<file path="src/rtl/muldiv_pkg.sv">
// -----------------------------------------------------------------------------
// muldiv_pkg
// Shared types and constants for the iterative RV32M multiply/divide unit.
//   op_t      : RV32M funct3 encodings for the M extension
//   state_t   : control FSM states
//   ITER_COUNT: iterations spent in CALC (one product/quotient bit each)
//   DIV0_Q    : quotient returned on divide-by-zero
//   INT_MIN   : most negative 32-bit value (DIV overflow result)
//   op_signs(): which operands an op treats as two's-complement
// -----------------------------------------------------------------------------
package muldiv_pkg;

    localparam int          ITER_COUNT = 32;
    localparam logic [31:0] DIV0_Q     = 32'hFFFF_FFFF;
    localparam logic [31:0] INT_MIN    = 32'h8000_0000;

    typedef enum logic [2:0] {
        OP_MUL    = 3'b000,
        OP_MULH   = 3'b001,
        OP_MULHSU = 3'b010,
        OP_MULHU  = 3'b011,
        OP_DIV    = 3'b100,
        OP_DIVU   = 3'b101,
        OP_REM    = 3'b110,
        OP_REMU   = 3'b111
    } op_t;

    typedef enum logic [1:0] {
        IDLE  = 2'd0,
        CALC  = 2'd1,
        FIXUP = 2'd2,
        WB    = 2'd3
    } state_t;

    typedef struct packed {
        logic a_signed;
        logic b_signed;
    } sign_sel_t;

    // MUL only returns the low word, which is identical for signed and
    // unsigned operands, so it is handled as unsigned.
    function automatic sign_sel_t op_signs(input op_t op);
        sign_sel_t s;
        s.a_signed = (op == OP_MULH) || (op == OP_MULHSU) ||
                     (op == OP_DIV)  || (op == OP_REM);
        s.b_signed = (op == OP_MULH) || (op == OP_DIV) || (op == OP_REM);
        return s;
    endfunction

endpackage

</file>
<file path="src/rtl/muldiv_step.sv">
// -----------------------------------------------------------------------------
// muldiv_step
// One combinational iteration on the {acc, mq} register pair.
//   Multiply (is_div=0): shift-add. If mq[0] is set, m is added to acc; the
//     33-bit sum and mq are then shifted right together, so after W steps
//     {acc, mq} holds the 2W-bit product.
//   Divide (is_div=1): restoring. {acc, mq} shifts left one bit, m is trial-
//     subtracted from the widened partial remainder, and the quotient bit
//     enters mq[0]. After W steps mq is the quotient and acc the remainder.
// Ports:
//   is_div          : select divide iteration
//   acc, mq, m      : partial accumulator/remainder, multiplier/quotient,
//                     multiplicand/divisor magnitudes
//   acc_next, mq_next: updated register pair
// -----------------------------------------------------------------------------
module muldiv_step #(
    parameter int DATA_WIDTH = 32
) (
    input  logic                  is_div,
    input  logic [DATA_WIDTH-1:0] acc,
    input  logic [DATA_WIDTH-1:0] mq,
    input  logic [DATA_WIDTH-1:0] m,
    output logic [DATA_WIDTH-1:0] acc_next,
    output logic [DATA_WIDTH-1:0] mq_next
);

    logic [DATA_WIDTH:0] sum;
    logic [DATA_WIDTH:0] shifted;
    logic [DATA_WIDTH:0] diff;

    // NOTE: every output of a combinational block gets a default before any
    // branch, so no path can leave it unassigned and infer a latch.
    always_comb begin
        sum      = {1'b0, acc} + {1'b0, m};
        shifted  = {acc, mq[DATA_WIDTH-1]};
        // The partial remainder stays below 2*m, so the top bit of the
        // difference is set exactly when the trial subtraction borrows.
        diff     = shifted - {1'b0, m};
        acc_next = acc;
        mq_next  = mq;

        if (is_div) begin
            if (!diff[DATA_WIDTH]) begin
                acc_next = diff[DATA_WIDTH-1:0];
                mq_next  = {mq[DATA_WIDTH-2:0], 1'b1};
            end else begin
                acc_next = shifted[DATA_WIDTH-1:0];
                mq_next  = {mq[DATA_WIDTH-2:0], 1'b0};
            end
        end else begin
            if (mq[0]) begin
                {acc_next, mq_next} = {sum, mq[DATA_WIDTH-1:1]};
            end else begin
                {acc_next, mq_next} = {1'b0, acc, mq[DATA_WIDTH-1:1]};
            end
        end
    end

endmodule

</file>
<file path="src/rtl/muldiv_unit.sv">
// -----------------------------------------------------------------------------
// muldiv_unit
// Iterative RV32M multiply/divide unit acting as a second writer on the
// register file's WE3/AD3/WD3 port. Every op takes the same number of cycles:
// accept, 32 CALC iterations, one FIXUP (sign/special-case correction and
// result capture), then a single WB cycle.
// Ports:
//   clk, rst_n      : clock, asynchronous active-low reset
//   start           : request; only accepted in IDLE
//   op              : RV32M funct3
//   src_a, src_b    : rs1/rs2 values
//   rd_addr         : destination register
//   kill            : abort in-flight op (ignored in IDLE)
//   busy            : unit is not IDLE
//   done            : one-cycle pulse in WB (also for rd=x0)
//   WE3, AD3, WD3   : register-file write port; AD3/WD3 hold outside WB
// -----------------------------------------------------------------------------
module muldiv_unit
    import muldiv_pkg::*;
#(
    parameter int DATA_WIDTH          = 32,
    parameter int REG_FILE_ADDR_WIDTH = 5
) (
    input  logic                           clk,
    input  logic                           rst_n,
    input  logic                           start,
    input  logic [2:0]                     op,
    input  logic [DATA_WIDTH-1:0]          src_a,
    input  logic [DATA_WIDTH-1:0]          src_b,
    input  logic [REG_FILE_ADDR_WIDTH-1:0] rd_addr,
    input  logic                           kill,
    output logic                           busy,
    output logic                           done,
    output logic                           WE3,
    output logic [REG_FILE_ADDR_WIDTH-1:0] AD3,
    output logic [DATA_WIDTH-1:0]          WD3
);

    localparam logic [4:0] LAST_ITER = 5'(ITER_COUNT - 1);

    state_t                         state_q, state_d;
    logic [4:0]                     cnt_q;
    op_t                            op_q;
    logic [REG_FILE_ADDR_WIDTH-1:0] rd_q;
    logic                           a_neg_q, b_neg_q, b_zero_q;
    logic [DATA_WIDTH-1:0]          acc_q, mq_q, m_q;
    logic [DATA_WIDTH-1:0]          acc_nx, mq_nx;
    logic [REG_FILE_ADDR_WIDTH-1:0] ad3_q;
    logic [DATA_WIDTH-1:0]          wd3_q;

    logic                           accept;
    sign_sel_t                      signs;
    logic                           a_neg, b_neg;
    logic [DATA_WIDTH-1:0]          a_mag, b_mag;

    logic [2*DATA_WIDTH-1:0]        prod, prod_fix;
    logic [DATA_WIDTH-1:0]          quo_fix, rem_fix, result;

    // ---------------------------------------------------------------- control
    assign accept = (state_q == IDLE) && start;

    always_comb begin
        state_d = state_q;
        unique case (state_q)
            IDLE:    if (start) state_d = CALC;
            CALC:    if (cnt_q == LAST_ITER) state_d = FIXUP;
            FIXUP:   state_d = WB;
            WB:      state_d = IDLE;
            default: state_d = IDLE;
        endcase
        // kill has no effect in IDLE, so a coincident start still wins.
        if (kill && (state_q != IDLE)) state_d = IDLE;
    end

    // NOTE: sequential state uses non-blocking assignments so every register
    // samples pre-edge values regardless of block evaluation order.
    always_ff @(posedge clk or negedge rst_n) begin
        if (!rst_n) state_q <= IDLE;
        else        state_q <= state_d;
    end

    assign busy = (state_q != IDLE);
    assign done = (state_q == WB);
    // kill in WB must suppress the write in the same cycle, hence the
    // combinational gate rather than a registered enable.
    assign WE3  = done && (ad3_q != '0) && !kill;
    assign AD3  = ad3_q;
    assign WD3  = wd3_q;

    // ------------------------------------------------------- operand capture
    always_comb begin
        signs = op_signs(op_t'(op));
        a_neg = signs.a_signed && src_a[DATA_WIDTH-1];
        b_neg = signs.b_signed && src_b[DATA_WIDTH-1];
        a_mag = a_neg ? -src_a : src_a;
        b_mag = b_neg ? -src_b : src_b;
    end

    // ------------------------------------------------------------- iteration
    muldiv_step #(
        .DATA_WIDTH (DATA_WIDTH)
    ) u_step (
        .is_div   (op_q[2]),
        .acc      (acc_q),
        .mq       (mq_q),
        .m        (m_q),
        .acc_next (acc_nx),
        .mq_next  (mq_nx)
    );

    // ----------------------------------------------------------------- fixup
    // Signed overflow (INT_MIN / -1) needs no special path: the magnitudes
    // give quotient 0x80000000, whose negation is itself, and remainder 0.
    // A zero divisor makes every trial subtraction succeed, leaving all-ones
    // in mq and |a| in acc; restoring sign(a) on acc reproduces src_a for REM.
    always_comb begin
        prod     = {acc_q, mq_q};
        prod_fix = (a_neg_q ^ b_neg_q) ? -prod : prod;
        quo_fix  = (a_neg_q ^ b_neg_q) ? -mq_q : mq_q;
        rem_fix  = a_neg_q ? -acc_q : acc_q;
        result   = '0;
        unique case (op_q)
            OP_MUL:                       result = prod_fix[DATA_WIDTH-1:0];
            OP_MULH, OP_MULHSU, OP_MULHU: result = prod_fix[2*DATA_WIDTH-1:DATA_WIDTH];
            OP_DIV, OP_DIVU:              result = b_zero_q ? DIV0_Q : quo_fix;
            OP_REM, OP_REMU:              result = rem_fix;
            default:                      result = '0;
        endcase
    end

    // -------------------------------------------------------------- datapath
    // NOTE: the datapath registers are few and cheap, so they all take the
    // async reset; this keeps AD3/WD3 and the operand state deterministic.
    always_ff @(posedge clk or negedge rst_n) begin
        if (!rst_n) begin
            cnt_q    <= '0;
            op_q     <= OP_MUL;
            rd_q     <= '0;
            a_neg_q  <= 1'b0;
            b_neg_q  <= 1'b0;
            b_zero_q <= 1'b0;
            acc_q    <= '0;
            mq_q     <= '0;
            m_q      <= '0;
            ad3_q    <= '0;
            wd3_q    <= '0;
        end else begin
            if (accept) begin
                cnt_q    <= '0;
                op_q     <= op_t'(op);
                rd_q     <= rd_addr;
                a_neg_q  <= a_neg;
                b_neg_q  <= b_neg;
                b_zero_q <= (src_b == '0);
                acc_q    <= '0;
                mq_q     <= a_mag;
                m_q      <= b_mag;
            end else if ((state_q == CALC) && !kill) begin
                cnt_q <= cnt_q + 5'd1;
                acc_q <= acc_nx;
                mq_q  <= mq_nx;
            end

            // The result port only changes when a writeback is about to
            // happen; a killed op leaves the previous values in place.
            if ((state_q == FIXUP) && !kill) begin
                ad3_q <= rd_q;
                wd3_q <= result;
            end
        end
    end

endmodule

</file>
<file path="config.mk">
export PLATFORM = ihp-sg13g2
export DESIGN_NAME = muldiv_unit
export DESIGN_NICKNAME = d
export VERILOG_FILES = /design/src/rtl/muldiv_pkg.sv /design/src/rtl/muldiv_step.sv /design/src/rtl/muldiv_unit.sv
export SDC_FILE = /design/constraint.sdc
export NUM_CORES = 1
export LEC_CHECK = 0
export BUFFER_PORTS_ARGS = -buffer_cell sg13g2_buf_2
export CORE_UTILIZATION = 63
export CTS_CLUSTER_SIZE = 7
export DETAILED_ROUTE_END_ITERATION = 10
export PLACE_DENSITY = 0.84
export SYNTH_ARGS = -nofsm -noshare
export SYNTH_HDL_FRONTEND = slang
export SYNTH_HIERARCHICAL = 1
export SYNTH_SLANG_ARGS = --single-unit
</file>
<file path="constraint.sdc">
create_clock -name clk -period 3.12 [get_ports clk]
set_clock_uncertainty 0.2 [all_clocks]
set_input_delay 0.156 -clock clk [delete_from_list [all_inputs] [get_ports clk]]
set_output_delay 0.156 -clock clk [all_outputs]
set_load 0.05 [all_outputs]
</file>
=== Yosys cells after proc, flatten, opt, wreduce, memory -nomap -nowiden ===
Cells that the tools add are included.

* Add/subtract/negate cells: 8
* Multiply operators: 0
* Div/mod/pow operators: 0
* $lt $le $gt $ge: 0
* Equal/unequal tests: 17
* Shift operators: 0
* Mux-type cells: 23
* Bitwise logic cells: 1
* Reductions and logical operators: 24

{| class="wikitable"
|+ Operators by type and width
! kind !! count
|-
| 2-to-1 mux 32 bit || 14
|-
| negation 32 bit || 4
|-
| one-hot mux 32 bit (4 select lines) || 1
|-
| 2-to-1 mux 64 bit || 1
|-
| negation 64 bit || 1
|-
| adder 32 x 32 -> 33 bit || 1
|-
| subtractor 33 x 32 -> 33 bit || 1
|-
| zero test 32 bit || 1
|-
| equality test 3 bit (second input constant) || 6
|-
| 2-to-1 mux 5 bit || 2
|-
| equality test 3 x 2 -> 1 bit (second input constant) || 3
|-
| logical AND 1 bit || 8
|-
| one-hot mux 2 bit (4 select lines) || 1
|-
| equality test 3 x 1 -> 1 bit (second input constant) || 2
|-
| 2-to-1 mux 2 bit || 3
|-
| adder 5 x 1 -> 5 bit (second input constant) || 1
|-
| equality test 5 bit (second input constant) || 1
|-
| logical OR 1 bit || 5
|-
| nonzero test 5 bit || 1
|-
| equality test 2 bit (second input constant) || 2
|-
| nonzero test 2 bit || 2
|-
| OR reduction 2 bit || 2
|-
| zero test 3 bit || 1
|-
| != test 3 x 2 -> 1 bit (second input constant) || 1
|-
| 8 further kinds || 8
|}

* Register bits: 151
* Latch bits: 0
* Memory bits (writable): 0
* Bits in read-only memories: 0
* Input bits: 76
* Output and inout port bits: 40
* Word-level logic and storage cells: 85
* Memories: 0

=== Longest topological paths before layout ===
Gate-level depths: netlist of the first run.

* Depth after elaboration: 7
* Gate-level depth with buffers: 20
* Gate-level depth less buffers: 16

=== By module ===
The synthesis of the first run kept the hierarchy.

{| class="wikitable"
|+ Modules (own cells, without submodules)
! module !! instances !! cells each !! area each (um2) !! sequential area each (um2)
|-
| muldiv_unit || 1 || 1232 || 17975.4 || 7397.3
|-
| muldiv_step || 1 || 791 || 8338.8 || 0.0
|}

=== Least setup slack after synthesis of the first run ===
No wires, ideal clock.

* Path type: reg-to-reg
* From: reg acc_q[9]
* To: reg acc_q[28]
* Library setup time: 0.117 ns
* Arrival time: 2.274 ns
* Data required time: 2.803 ns
* Slack: 0.529 ns
* Cell stages (with the launch flop): 21
* Buffers on the path: 4
* Clock period less this slack: 2.591 ns
* Path through: dfrbpq_1 buf_8 and2_1 buf_2 a221oi_1 a21oi_1 a221oi_1 o21ai_1 a21o_1 a221oi_1 o21ai_1 buf_4 o21ai_1 a221oi_1 buf_4 or3_1 a21o_1 xnor2_1 a221oi_1 a22oi_1 inv_1

* Longest elaborated chain between the ends: 5
* Elaborated cells on any way between the ends: 7
* Classes of those cells: 2 x add/sub; 5 x mux

{| class="wikitable"
|+ RTL lines
! element !! line !! RTL
|-
| start, declared || muldiv_unit.sv:46 || <nowiki>logic [DATA_WIDTH-1:0] acc_q, mq_q, m_q;</nowiki>
|-
| start signal, assigned || muldiv_unit.sv:160 || <nowiki>acc_q <= acc_nx;</nowiki>
|-
| subtractor 33 x 32 -> 33 bit or adder 32 x 32 -> 33 bit (tied branches) || muldiv_step.sv:38, muldiv_step.sv:34 ||
|-
| 2-to-1 mux 32 bit (on tied branches) || muldiv_step.sv:43, muldiv_step.sv:51 ||
|-
| 2-to-1 mux 32 bit * || muldiv_step.sv:42 || <nowiki>if (is_div) begin</nowiki>
|-
| named net acc_nx[28] || muldiv_unit.sv:47 || <nowiki>logic [DATA_WIDTH-1:0] acc_nx, mq_nx;</nowiki>
|-
| 2-to-1 mux 32 bit * || muldiv_unit.sv:158 || <nowiki>end else if ((state_q == CALC) && !kill) begin</nowiki>
|-
| 2-to-1 mux 32 bit * || muldiv_unit.sv:148 || <nowiki>if (accept) begin</nowiki>
|}

The timed path passes the listed nets; every way through them passes the cells marked *. The select of a mux whose other input is x is not followed.
A chain may end at the register's enable or synchronous reset.

=== Final worst setup path of the first run ===
* From: reg m_q[10]
* To: reg acc_q[29]

* Longest elaborated chain between the ends: 5
* Elaborated cells on any way between the ends: 7
* Classes of those cells: 2 x add/sub; 5 x mux

{| class="wikitable"
|+ RTL lines
! element !! line !! RTL
|-
| start, declared || muldiv_unit.sv:46 ||
|-
| start signal, assigned || muldiv_unit.sv:157 || <nowiki>m_q <= b_mag;</nowiki>
|-
| subtractor 33 x 32 -> 33 bit or adder 32 x 32 -> 33 bit (tied branches) || muldiv_step.sv:38, muldiv_step.sv:34 ||
|-
| 2-to-1 mux 32 bit (on tied branches) || muldiv_step.sv:43, muldiv_step.sv:51 ||
|-
| 2-to-1 mux 32 bit * || muldiv_step.sv:42 ||
|-
| named net acc_nx[29] || muldiv_unit.sv:47 ||
|-
| 2-to-1 mux 32 bit * || muldiv_unit.sv:158 ||
|-
| 2-to-1 mux 32 bit * || muldiv_unit.sv:148 ||
|}

Marked as above.

==> run_results.csv, run 1 <==
group,metric,value,unit
status,violations,"fanout limit",
sta,tightestPinTransition,425,ps
min_path,worstHoldStart,"WD3[20]",
worst_setup_path,criticalPathCategory,"reg -> reg",
sta,hold_viol,0,
power,p_per_area,386,nW/um^2
worst_setup_path,r2r-end,"acc_q[29]",
power,p_comb_share,49.1,%
die,num_io_pins,116,
worst_setup_path,setup.worst_path.start_class,"register",
yosys,synth-seq-cells,151,
detailed_routing,dr_wl_metal4,7520,um
sta,setup_viol,0,
yosys,synth_warnings,4,
final_layout,fin_cells,2348,
sta,period_minus_slack,3020,ps
worst_setup_path,cp_slowest_cell,"dfrbpq_1",
sta,drv_fanout,1,
worst_setup_path,max_stage_delay,240,ps
clock_tree,cts_num_sinks,151,
worst_setup_path,path_buf_inv,5,
power,ir_drop,0.0112,V
sta,relSlewSlack,83.1,%
yosys,synth_cell_types,38,
power,p_sw_share,40.2,%
min_path,min_to,"WD3[20]",
clock_tree,clkTransAtPathRegs,30,ps
final_layout,nNetsFinal,2417,
global_routing,antenna_found_initial,0,
yosys,synth_fp_nets,2099,
clock_tree,cts_root_buffer,"buf_8",
worst_setup_path,r2r-start,"m_q[10]",
worst_setup_path,ff2ff_path_depth,20,
final_layout,fillCellCount,1756,
sta,drv_slew,0,
die,die_area,57300,um^2
clock_tree,cts_tree,"built",
worst_setup_path,end_kind,"register",
clock_tree,ctsLongestPathBuffers,3,
die,tap-cell-count,0,
final_layout,diodes,0,
job,cap_violations,0,
worst_setup_path,crit_top_cell,"a221oi_1",
detailed_routing,wl_per_cell,28.5,um
power,power.internal,7.08,mW
worst_setup_path,arrival,3080,ps
power,p_switching,4.77,mW
global_routing,grt_usage,15.2,%
worst_setup_path,reg2reg_slack,100,ps
yosys,yosys.area.top_type,"dfrbpq_1",
worst_setup_path,required,3180,ps
clock_tree,insertion_delay,380,ps
global_routing,grt_pass1_wl,104000,um
placement,gp_congestion,0.543,
detailed_routing,wl_metal2,31300,um
yosys,synth-seq-area-share,28.1,%
worst_setup_path,worstPathCellList,"nand2b_2 -> a21oi_2 -> nor3_1 -> a221oi_1 -> nand3b_1 -> buf_1 -> nor3_1 -> a221oi_1 -> buf_2 -> a221oi_1 -> nor4_2 -> nor3_2 -> a21o_1 -> nand3_1 -> buf_2 -> buf_1 -> nand4_1 -> nand4_1 -> a22oi_1 -> inv_1",
clock_tree,cts-htree-levels,5,
yosys,synth-main-ff-cell,"dfrbpq_1",
die,start_util,64.4,%
final_layout,final_util,75.1,%
placement,dp_hpwl,48700,um
min_path,hold_path.class,"reg -> reg",
power,p_leak,863,nW
yosys,yosysMostFrequentCell,"nand2_1",
detailed_routing,wl_metal3,27900,um
yosys,synthTopCellsByArea,"dfrbpq_1, xnor2_1, o21ai_1, nand2_1, xor2_1",
sta,rsz0062_at_grt,"yes",
detailed_routing,drt-total-wl,67000,um
detailed_routing,ant_nets,0,
yosys,ys_top_cells_by_count,"nand2_1, o21ai_1, nor2_1, buf_1, dfrbpq_1",
power,seqPwrFrac,31.8,%
final_layout,drive_above_1_share,8.94,%
detailed_routing,vias,16600,
die,core.rowCount,53,
detailed_routing,via_per_inst,7.08,
placement,port_buffers,115,
detailed_routing,drt_iter0_markers,1753,
yosys,yosysTopAreaCellShare,28.1,%
sta,layout_worst_path_cycle_share,96.9,%
placement,numPlacedInstances,2163,
worst_setup_path,cp_max_fo,6,
worst_setup_path,cp_top_family,"simple AND/OR/NAND/NOR gates",
die,die_h,239,um
global_routing,grt_max_degree,17,
global_routing,grt_overflow,0,
final_layout,syn2layout_area_growth,16.7,%
yosys,avgSynthCellArea,13.0,um^2
yosys,synthesis.area,26300,um^2
min_path,hold_path_depth,2,
die,die-width,239,um
status,status,"complete, but fails checks",
power,p_clk_share,19.0,%
clock_tree,cts_buffers,49,
yosys,synthCells,2023,
die,coreArea,40900,um^2
detailed_routing,remaining_drc_errors,0,
sta,fmax,0.331,GHz
detailed_routing,first_pass_iters,5,
global_routing,grt_pass1_vias,15600,
metrics by stage:
step	power [mW]	TNS (ps)	setup slack (ps)	instance area [um^2]	hold WS, ps
2_1_floorplan	7.95	0	529	26300	8.72
3_3_place_gp	8.89	0	211	27200	72.4
3_5_place_dp	9.10	0	96.6	27200	89.9
4_1_cts	11.5	0	55.7	30500	80.1
5_1_grt	12.5	-581	-80.7	30700	97.1
6_report	11.8	0	96.6	30700	99.3
worst max path at each step:
stage,startpoint,endpoint,slack [ps],depth (start not counted)
5_1_grt,m_q[4],acc_q[29],-80,20
2_1_floorplan,acc_q[9],acc_q[28],530,20
3_5_place_dp,m_q[9],acc_q[30],100,18
3_3_place_gp,acc_q[2],acc_q[31],210,17
4_1_cts,m_q[11],acc_q[4],60,18
6_report,m_q[10],acc_q[29],100,20
sequential cells by signal, summed over array words and instances (netlist names):
register and count:
WD3 32, acc_q 32, m_q 32, mq_q 32, AD3 5, cnt_q 5, rd_q 5, op_q 3
state_q 2, a_neg_q 1, b_neg_q 1, b_zero_q 1
power groups by stage:
stage / Combinational [mW] / Clock, mW / Sequential, mW
after floorplan: 4.41 / 0 / 3.54
after global placement: 5.15 / 0 / 3.75
after detailed placement: 5.33 / 0 / 3.77
after CTS: 5.51 / 2.25 / 3.75
after global routing: 6.30 / 2.36 / 3.83
final: 5.82 / 2.26 / 3.77
worst reg2reg max path: cells and delay by family, from the launching register on:
family	cells	stage delay (ps)
DFF	1	240
and+or+nand+nor	9	1150
AOI/OAI and AO/OA	6	760
buffers and inverters	5	570
logic make-up (layout without fill, tap and decap cells):
| family | after synthesis | count (layout) | synth area share (%) |
|---|---|---|---|
| AO/OA/AOI/OAI | 492 | 492 | 19.6 |
| XOR/XNOR | 222 | 222 | 12.2 |
| buffers and inverters | 341 | 666 | 10.1 |
| flip-flops | 151 | 151 | 28.1 |
| multiplexers | 55 | 55 | 3.79 |
| AND/OR/NAND/NOR | 762 | 762 | 26.2 |
placed cells by master, fill, tap and decap left out, drive strengths merged, types with 26 or more instances in the layout:
| cell | synthesis | final |
|---|---|---|
| a21oi | 107 | 107 |
| a221oi | 79 | 79 |
| a22oi | 98 | 98 |
| and4 | 35 | 35 |
| buf | 213 | 418 |
| dfrbpq | 151 | 151 |
| dlygate4sd3 | 0 | 111 |
| inv | 128 | 137 |
| mux2 | 55 | 55 |
| nand2 | 225 | 225 |
| nand2b | 41 | 41 |
| nand3 | 40 | 40 |
| nand4 | 31 | 31 |
| nor2 | 167 | 167 |
| nor2b | 26 | 26 |
| nor3 | 56 | 56 |
| nor4 | 40 | 40 |
| o21ai | 188 | 188 |
| xnor2 | 133 | 133 |
| xor2 | 89 | 89 |
repair_timing:
item	4_1_cts	5_1_grt
hold buffers	111	0
setup buffers	0	16
gates resized for setup	0	16
hold endpoints to repair	87	0
endpoints found under the setup margin	0	32
area by class of cell:
class	instances	area [um^2]	share of cell area [%]
Multi-Input combinational cell	1531	16300	53.1
Sequential cell	151	7410	24.1
Timing Repair Buffer	480	4740	15.4
Clock buffer	49	1500	4.90
Inverter	128	699	2.27
Clock inverter	9	49.0	0.160
layer usage:
layer	share of wire, %	vias to the layer above	GRT usage, %
Metal5	0.34	-	0.103
Metal3	42	1205	22.4
Metal4	11	26	1.39
Metal2	47	7641	38.7
Metal1	-	7755	-
No activity file was read; power rests on OpenSTA's default activity.
==> inputs of run 2 (changes only) <==
Settings changed: PLACE_DENSITY 0.84 to 0.91.
==> run 2 against run 1 <==
Effect of this change: the run still ends with fanout limit unresolved; global-route usage up 1.1 points; cell count is 0.34% lower; via count grew 6.6%; critical endpoint is now acc_q[12]; largest cell class unchanged.
==> run_results.csv, run 2 (synthesis gave the netlist of run 1 again) <==
group,metric,value,unit
global_routing,grt_pass1_vias,16100,
final_layout,design_area,30600,um^2
final_layout,final_util,74.9,%
sta,setup_viol,0,
die,coreArea,40900,um^2
placement,pre_cts_ws,71.1,ps
detailed_routing,vias,17700,
final_layout,mostFrequentLayoutCells,"buf_1, nand2_1, o21ai_1",
sta,setup_ws,12.8,ps
detailed_routing,first_pass_iters,5,
power,ir_drop,0.00770,V
sta,drv_slew,0,
worst_setup_path,required,3170,ps
final_layout,nNetsFinal,2409,
placement,placed_area,27200,um^2
clock_tree,cts_tree,"built",
worst_setup_path,ff2ff_path_depth,21,
clock_tree,ctsLongestPathBuffers,3,
status,violations,"fanout limit",
worst_setup_path,reg2reg_slack,10,ps
global_routing,grt_pass1_wl,112000,um
clock_tree,cts_buffers,49,
power,p_leak,898,nW
sta,period_minus_slack,3110,ps
min_path,worstHoldStart,"WD3[26]",
job,cap_violations,0,
die,die-width,239,um
die,tap-cell-count,0,
die,die_h,239,um
die,die_area,57300,um^2
global_routing,grt_usage,16.3,%
worst_setup_path,r2r-start,"m_q[2]",
clock_tree,cts_num_sinks,151,
final_layout,final_common_cell,"buf_1",
worst_setup_path,end_kind,"register",
final_layout,fillCellCount,1614,
final_layout,diodes,0,
power,p_per_area,396,nW/um^2
worst_setup_path,max_stage_delay,270,ps
sta,drv_fanout,1,
sta,tightestPinTransition,652,ps
die,core.rowCount,53,
sta,relSlewSlack,74.0,%
sta,layout_worst_path_cycle_share,99.6,%
min_path,hold_path.class,"reg -> reg",
worst_setup_path,cp_slowest_cell,"dfrbpq_1",
detailed_routing,ant_nets,0,
final_layout,drive_above_1_share,9.23,%
die,num_io_pins,116,
status,status,"complete, but fails checks",
detailed_routing,via_per_inst,7.58,
sta,fmax,0.322,GHz
placement,dp_hpwl,49800,um
worst_setup_path,crit_top_cell,"a221oi_1",
worst_setup_path,endpoint,"acc_q[12]",
clock_tree,clkTransAtPathRegs,30,ps
die,start_util,64.4,%
global_routing,grt_overflow,0,
worst_setup_path,cp_max_fo,7,
sta,hold_viol,0,
worst_setup_path,setup.worst_path.start_class,"register",
worst_setup_path,r2r-end,"acc_q[12]",
clock_tree,cts-htree-levels,5,
worst_setup_path,criticalPathCategory,"reg -> reg",
placement,gp_congestion,0.551,
worst_setup_path,arrival,3160,ps
global_routing,antenna_found_initial,0,
placement,port_buffers,115,
detailed_routing,drt-total-wl,72700,um
detailed_routing,drt_iter0_markers,2263,
final_layout,syn2layout_area_growth,16.4,%
clock_tree,insertion_delay,380,ps
global_routing,grt_max_degree,17,
detailed_routing,remaining_drc_errors,0,
worst_setup_path,worstSetupStartpoint,"m_q[2]",
clock_tree,cts_root_buffer,"buf_8",
worst_setup_path,worstPathCellList,"nand2b_1 -> nand2_1 -> a221oi_1 -> a221oi_1 -> buf_2 -> a21oi_1 -> nor4_2 -> a221oi_1 -> buf_2 -> a221oi_1 -> nor4_2 -> nor3_2 -> a21o_1 -> nand3_1 -> buf_4 -> buf_8 -> buf_1 -> and4_1 -> a221oi_1 -> a22oi_1 -> inv_1",
detailed_routing,wl_per_cell,31.1,um
==> run 2: layout make-up <==
type / instances / area, um^2 / area share (%)
Multi-Input combinational cell: 1531 / 16300 / 53.2
Sequential cell: 151 / 7420 / 24.2
Timing Repair Buffer: 472 / 4640 / 15.2
Clock buffer: 49 / 1500 / 4.91
Inverter: 128 / 700 / 2.29
Clock inverter: 9 / 49.0 / 0.160
==> run 2: how the worst min path moves through the flow <==
stage,slack [ps],cells after the start,end
final,90,2,WD3[26]
after global routing,90,3,state_q[1]
after CTS,90,3,state_q[1]
after detailed placement,90,2,WD3[26]
after global placement,80,2,AD3[2]
after floorplan,9,1,state_q[1]
==> run 2: metal layers <==
layer,GRT usage (%),up-vias,wire length [um]
Metal5,0.0603,-,562
Metal3,23.3,1686,29400
Metal1,-,7734,-
Metal4,2.96,70,10800
Metal2,41.3,8241,31800
==> run 2: metrics by stage <==
step | hold slack, ps | power, mW | cells | TNS (ps)
after global placement | 75.7 | 8.93 | 2160 | 0
after CTS | 86.6 | 11.6 | 2322 | 0
final | 90.3 | 12.1 | 2340 | 0
after global routing | 87.0 | 12.7 | 2340 | -1790
after floorplan | 8.72 | 7.95 | 2023 | 0
after detailed placement | 85.1 | 9.15 | 2160 | 0
==> run 2: timing repair <==
item,in CTS,in global routing
setup buffers,0,18
hold buffers,104,0
endpoints found under the setup margin,0,33
resized for setup,0,21
endpoints found under the hold margin,89,0
==> run 2: worst max-delay path: cells and delay by family (launching register included) <==
kind / cells / cell delay, ps
compound gates: 8 / 990
simple gates: 7 / 910
buf+inv: 6 / 610
flops: 1 / 270
==> run 2: power by group <==
group	internal, mW	switching [mW]	total [mW]
clock	1.53	0.771	2.30
sequential	3.27	0.542	3.81
combinational	2.31	3.70	6.01
total	7.11	5.01	12.1
==> inputs of run 3 (changes only) <==
Settings changed: PLACE_DENSITY 0.91 to 0.9, SYNTH_HIERARCHICAL 1 to not set.
==> run 3 against run 2 <==
Effect of this change: the flow still finishes with violations (fanout limit); clock power is essentially flat; synthesized area grew 1.0%; count of clock-buffer cells in the layout is the same; non-clock buffer count grew 27; design area grew 0.63%; register-to-register slack gained 60 ps; synthesized cell count grew 4.0%; wire length shrank 1.3%; largest cell class unchanged.
==> run_results.csv, run 3 <==
group,metric,value,unit
status,status,"complete, but fails checks",
status,violations,"fanout limit",
final_layout,final_common_cell,"nand2_1",
detailed_routing,via_per_inst,7.17,
yosys,yosysTopAreaCellShare,27.8,%
final_layout,fin_cells,2394,
sta,drv_slew,0,
die,tap-cell-count,0,
detailed_routing,ant_nets,0,
sta,setup_viol,0,
die,die-width,240,um
worst_setup_path,worstPathCellList,"nor2b_1 -> a221oi_1 -> nand4_1 -> buf_2 -> and4_1 -> nor4_2 -> buf_2 -> nor4_2 -> nor3_2 -> nor3_2 -> a221oi_1 -> buf_1 -> o21ai_1 -> and4_2 -> buf_8 -> a21oi_1 -> xnor2_1 -> o21ai_1",
sta,relSlewSlack,72.1,%
worst_setup_path,required,3150,ps
yosys,synth-main-ff-cell,"dfrbpq_1",
die,start_util,64.7,%
worst_setup_path,end_kind,"register",
detailed_routing,first_pass_iters,5,
global_routing,grt_overflow,0,
sta,period_minus_slack,3050,ps
worst_setup_path,cp_top_family,"simple AND/OR/NAND/NOR gates",
placement,pre_cts_ws,17.1,ps
worst_setup_path,path_buf_inv,4,
die,coreArea,41100,um^2
clock_tree,cts_root_buffer,"buf_8",
sta,fmax,0.328,GHz
yosys,avgSynthCellArea,12.6,um^2
yosys,synthTopCellsByArea,"dfrbpq_1, xnor2_1, nand2_1, o21ai_1, buf_1",
sta,drv_fanout,1,
power,seqPwrFrac,32.2,%
detailed_routing,drt_iter0_markers,2347,
worst_setup_path,max_stage_delay,320,ps
worst_setup_path,arrival,3090,ps
final_layout,mostFrequentLayoutCells,"nand2_1, buf_1, o21ai_1",
power,power.internal,6.79,mW
power,p_sw_share,39.4,%
clock_tree,clkTransAtPathRegs,30,ps
sta,hold_viol,0,
clock_tree,insertion_delay,380,ps
clock_tree,cts-htree-levels,5,
yosys,synthesis.area,26600,um^2
power,p_comb_share,47.4,%
final_layout,drive_above_1_share,10.1,%
yosys,ys_top_cells_by_count,"nand2_1, o21ai_1, xnor2_1, buf_1, nor2_1",
power,p_clk_share,20.4,%
die,die_area,57800,um^2
die,num_io_pins,116,
yosys,synth_warnings,1,
final_layout,nNetsFinal,2463,
yosys,synthCells,2104,
job,cap_violations,0,
worst_setup_path,cp_max_fo,8,
placement,dp_hpwl,49100,um
placement,numPlacedInstances,2181,
die,core.rowCount,53,
detailed_routing,remaining_drc_errors,0,
power,ir_drop,0.00599,V
final_layout,diodes,0,
yosys,synth-seq-area-share,27.8,%
die,die_h,240,um
global_routing,grt_pass1_vias,15700,
sta,tightestPinTransition,699,ps
global_routing,grt_max_degree,17,
global_routing,grt_usage,15.8,%
detailed_routing,drt-total-wl,71700,um
detailed_routing,vias,17200,
sta,layout_worst_path_cycle_share,97.8,%
placement,gp_congestion,0.546,
global_routing,grt_pass1_wl,108000,um
worst_setup_path,cp_slowest_cell,"and4_2",
yosys,synth-seq-cells,151,
power,p_switching,4.41,mW
clock_tree,cts_buffers,49,
yosys,synth_cell_types,37,
worst_setup_path,criticalPathCategory,"reg -> reg",
clock_tree,ctsLongestPathBuffers,3,
clock_tree,cts_num_sinks,151,
clock_tree,cts_tree,"built",
yosys,synth_fp_nets,2180,
min_path,hold_path.class,"in -> reg",
final_layout,syn2layout_area_growth,15.9,%
global_routing,antenna_found_initial,1,
power,p_leak,894,nW
yosys,yosysMostFrequentCell,"nand2_1",
worst_setup_path,setup.worst_path.start_class,"register",
power,p_per_area,363,nW/um^2
yosys,yosys.area.top_type,"dfrbpq_1",
detailed_routing,wl_per_cell,29.9,um
placement,port_buffers,115,
sta,setup_ws,68.7,ps
-- run 3: stage by stage --
step | instance area [um^2] | util (%) | total power [mW] | TNS, ps | hold WS [ps]
final | 30800 | 75.0 | 11.2 | 0 | 69.8
after global routing | 30800 | 75.0 | 11.7 | -1640 | 68.2
after global placement | 27000 | 65.8 | 8.11 | 0 | 82.3
after detailed placement | 27000 | 65.8 | 8.29 | 0 | 88.9
after CTS | 30400 | 74.1 | 10.8 | 0 | 13.8
after floorplan | 26600 | - | 7.35 | 0 | 51.6
-- run 3: worst paths after layout --
kind                             to  slack (ps)  startpoint  cells after the start
min                         mq_q[4]          70    src_a[1]                      5
min reg2reg                  WD3[6]          90      WD3[6]                      2
max reg2reg                acc_q[3]          70    acc_q[0]                     18
min in group asynchronous  mq_q[11]         200       rst_n                      2
max                        acc_q[3]          70    acc_q[0]                     18
max in group asynchronous   m_q[31]        1560       rst_n                      6
-- run 3: cells by family after synthesis --
kind of cell    after synthesis  share of synthesized area [%]
compound gates              514                           19.6
xor+xnor                    262                           14.3
buf+inv                     367                           10.8
flops                       151                           27.8
mux                          26                           1.77
simple gates                784                           25.7
-- run 3: cell type report --
class	count	area [um^2]
clock buffer	49	1500
multi-input combinational	1586	16400
inverter	100	544
fill	1672	10200
timing repair buffer	499	4910
sequential	151	7410
clock inverter	9	49.0
-- run 3: worst min-delay path: stages --
cell	delay, ps
buf_2	70
or4_1	120
and2_1	110
xnor2_1	90
o21ai_1	60
-- run 3: power by group through the flow --
stage / combinational (mW) / clock, mW / sequential [mW]
3_5_place_dp: 4.72 / 0 / 3.58
2_1_floorplan: 4.12 / 0 / 3.23
4_1_cts: 4.96 / 2.25 / 3.57
5_1_grt: 5.70 / 2.37 / 3.64
3_3_place_gp: 4.55 / 0 / 3.55
6_report: 5.31 / 2.28 / 3.60
-- run 3: repair_timing --
action | in CTS | in global routing
resized for setup | 1 | 30
endpoints found under the hold margin | 84 | 0
pin swaps | 0 | 39
setup buffers | 0 | 46
setup endpoints to repair | 11 | 61
hold buffers | 114 | 0
cloned | 0 | 0
-- run 3: metal layers --
layer | routed length, um | up-vias | track usage [%] | share of wire, %
Metal1 | - | 7721 | - | -
Metal2 | 31900 | 7783 | 40.9 | 44
Metal3 | 28600 | 1603 | 22.3 | 40
Metal4 | 10800 | 47 | 2.37 | 15
Metal5 | 460 | - | 0.0600 | 0.64
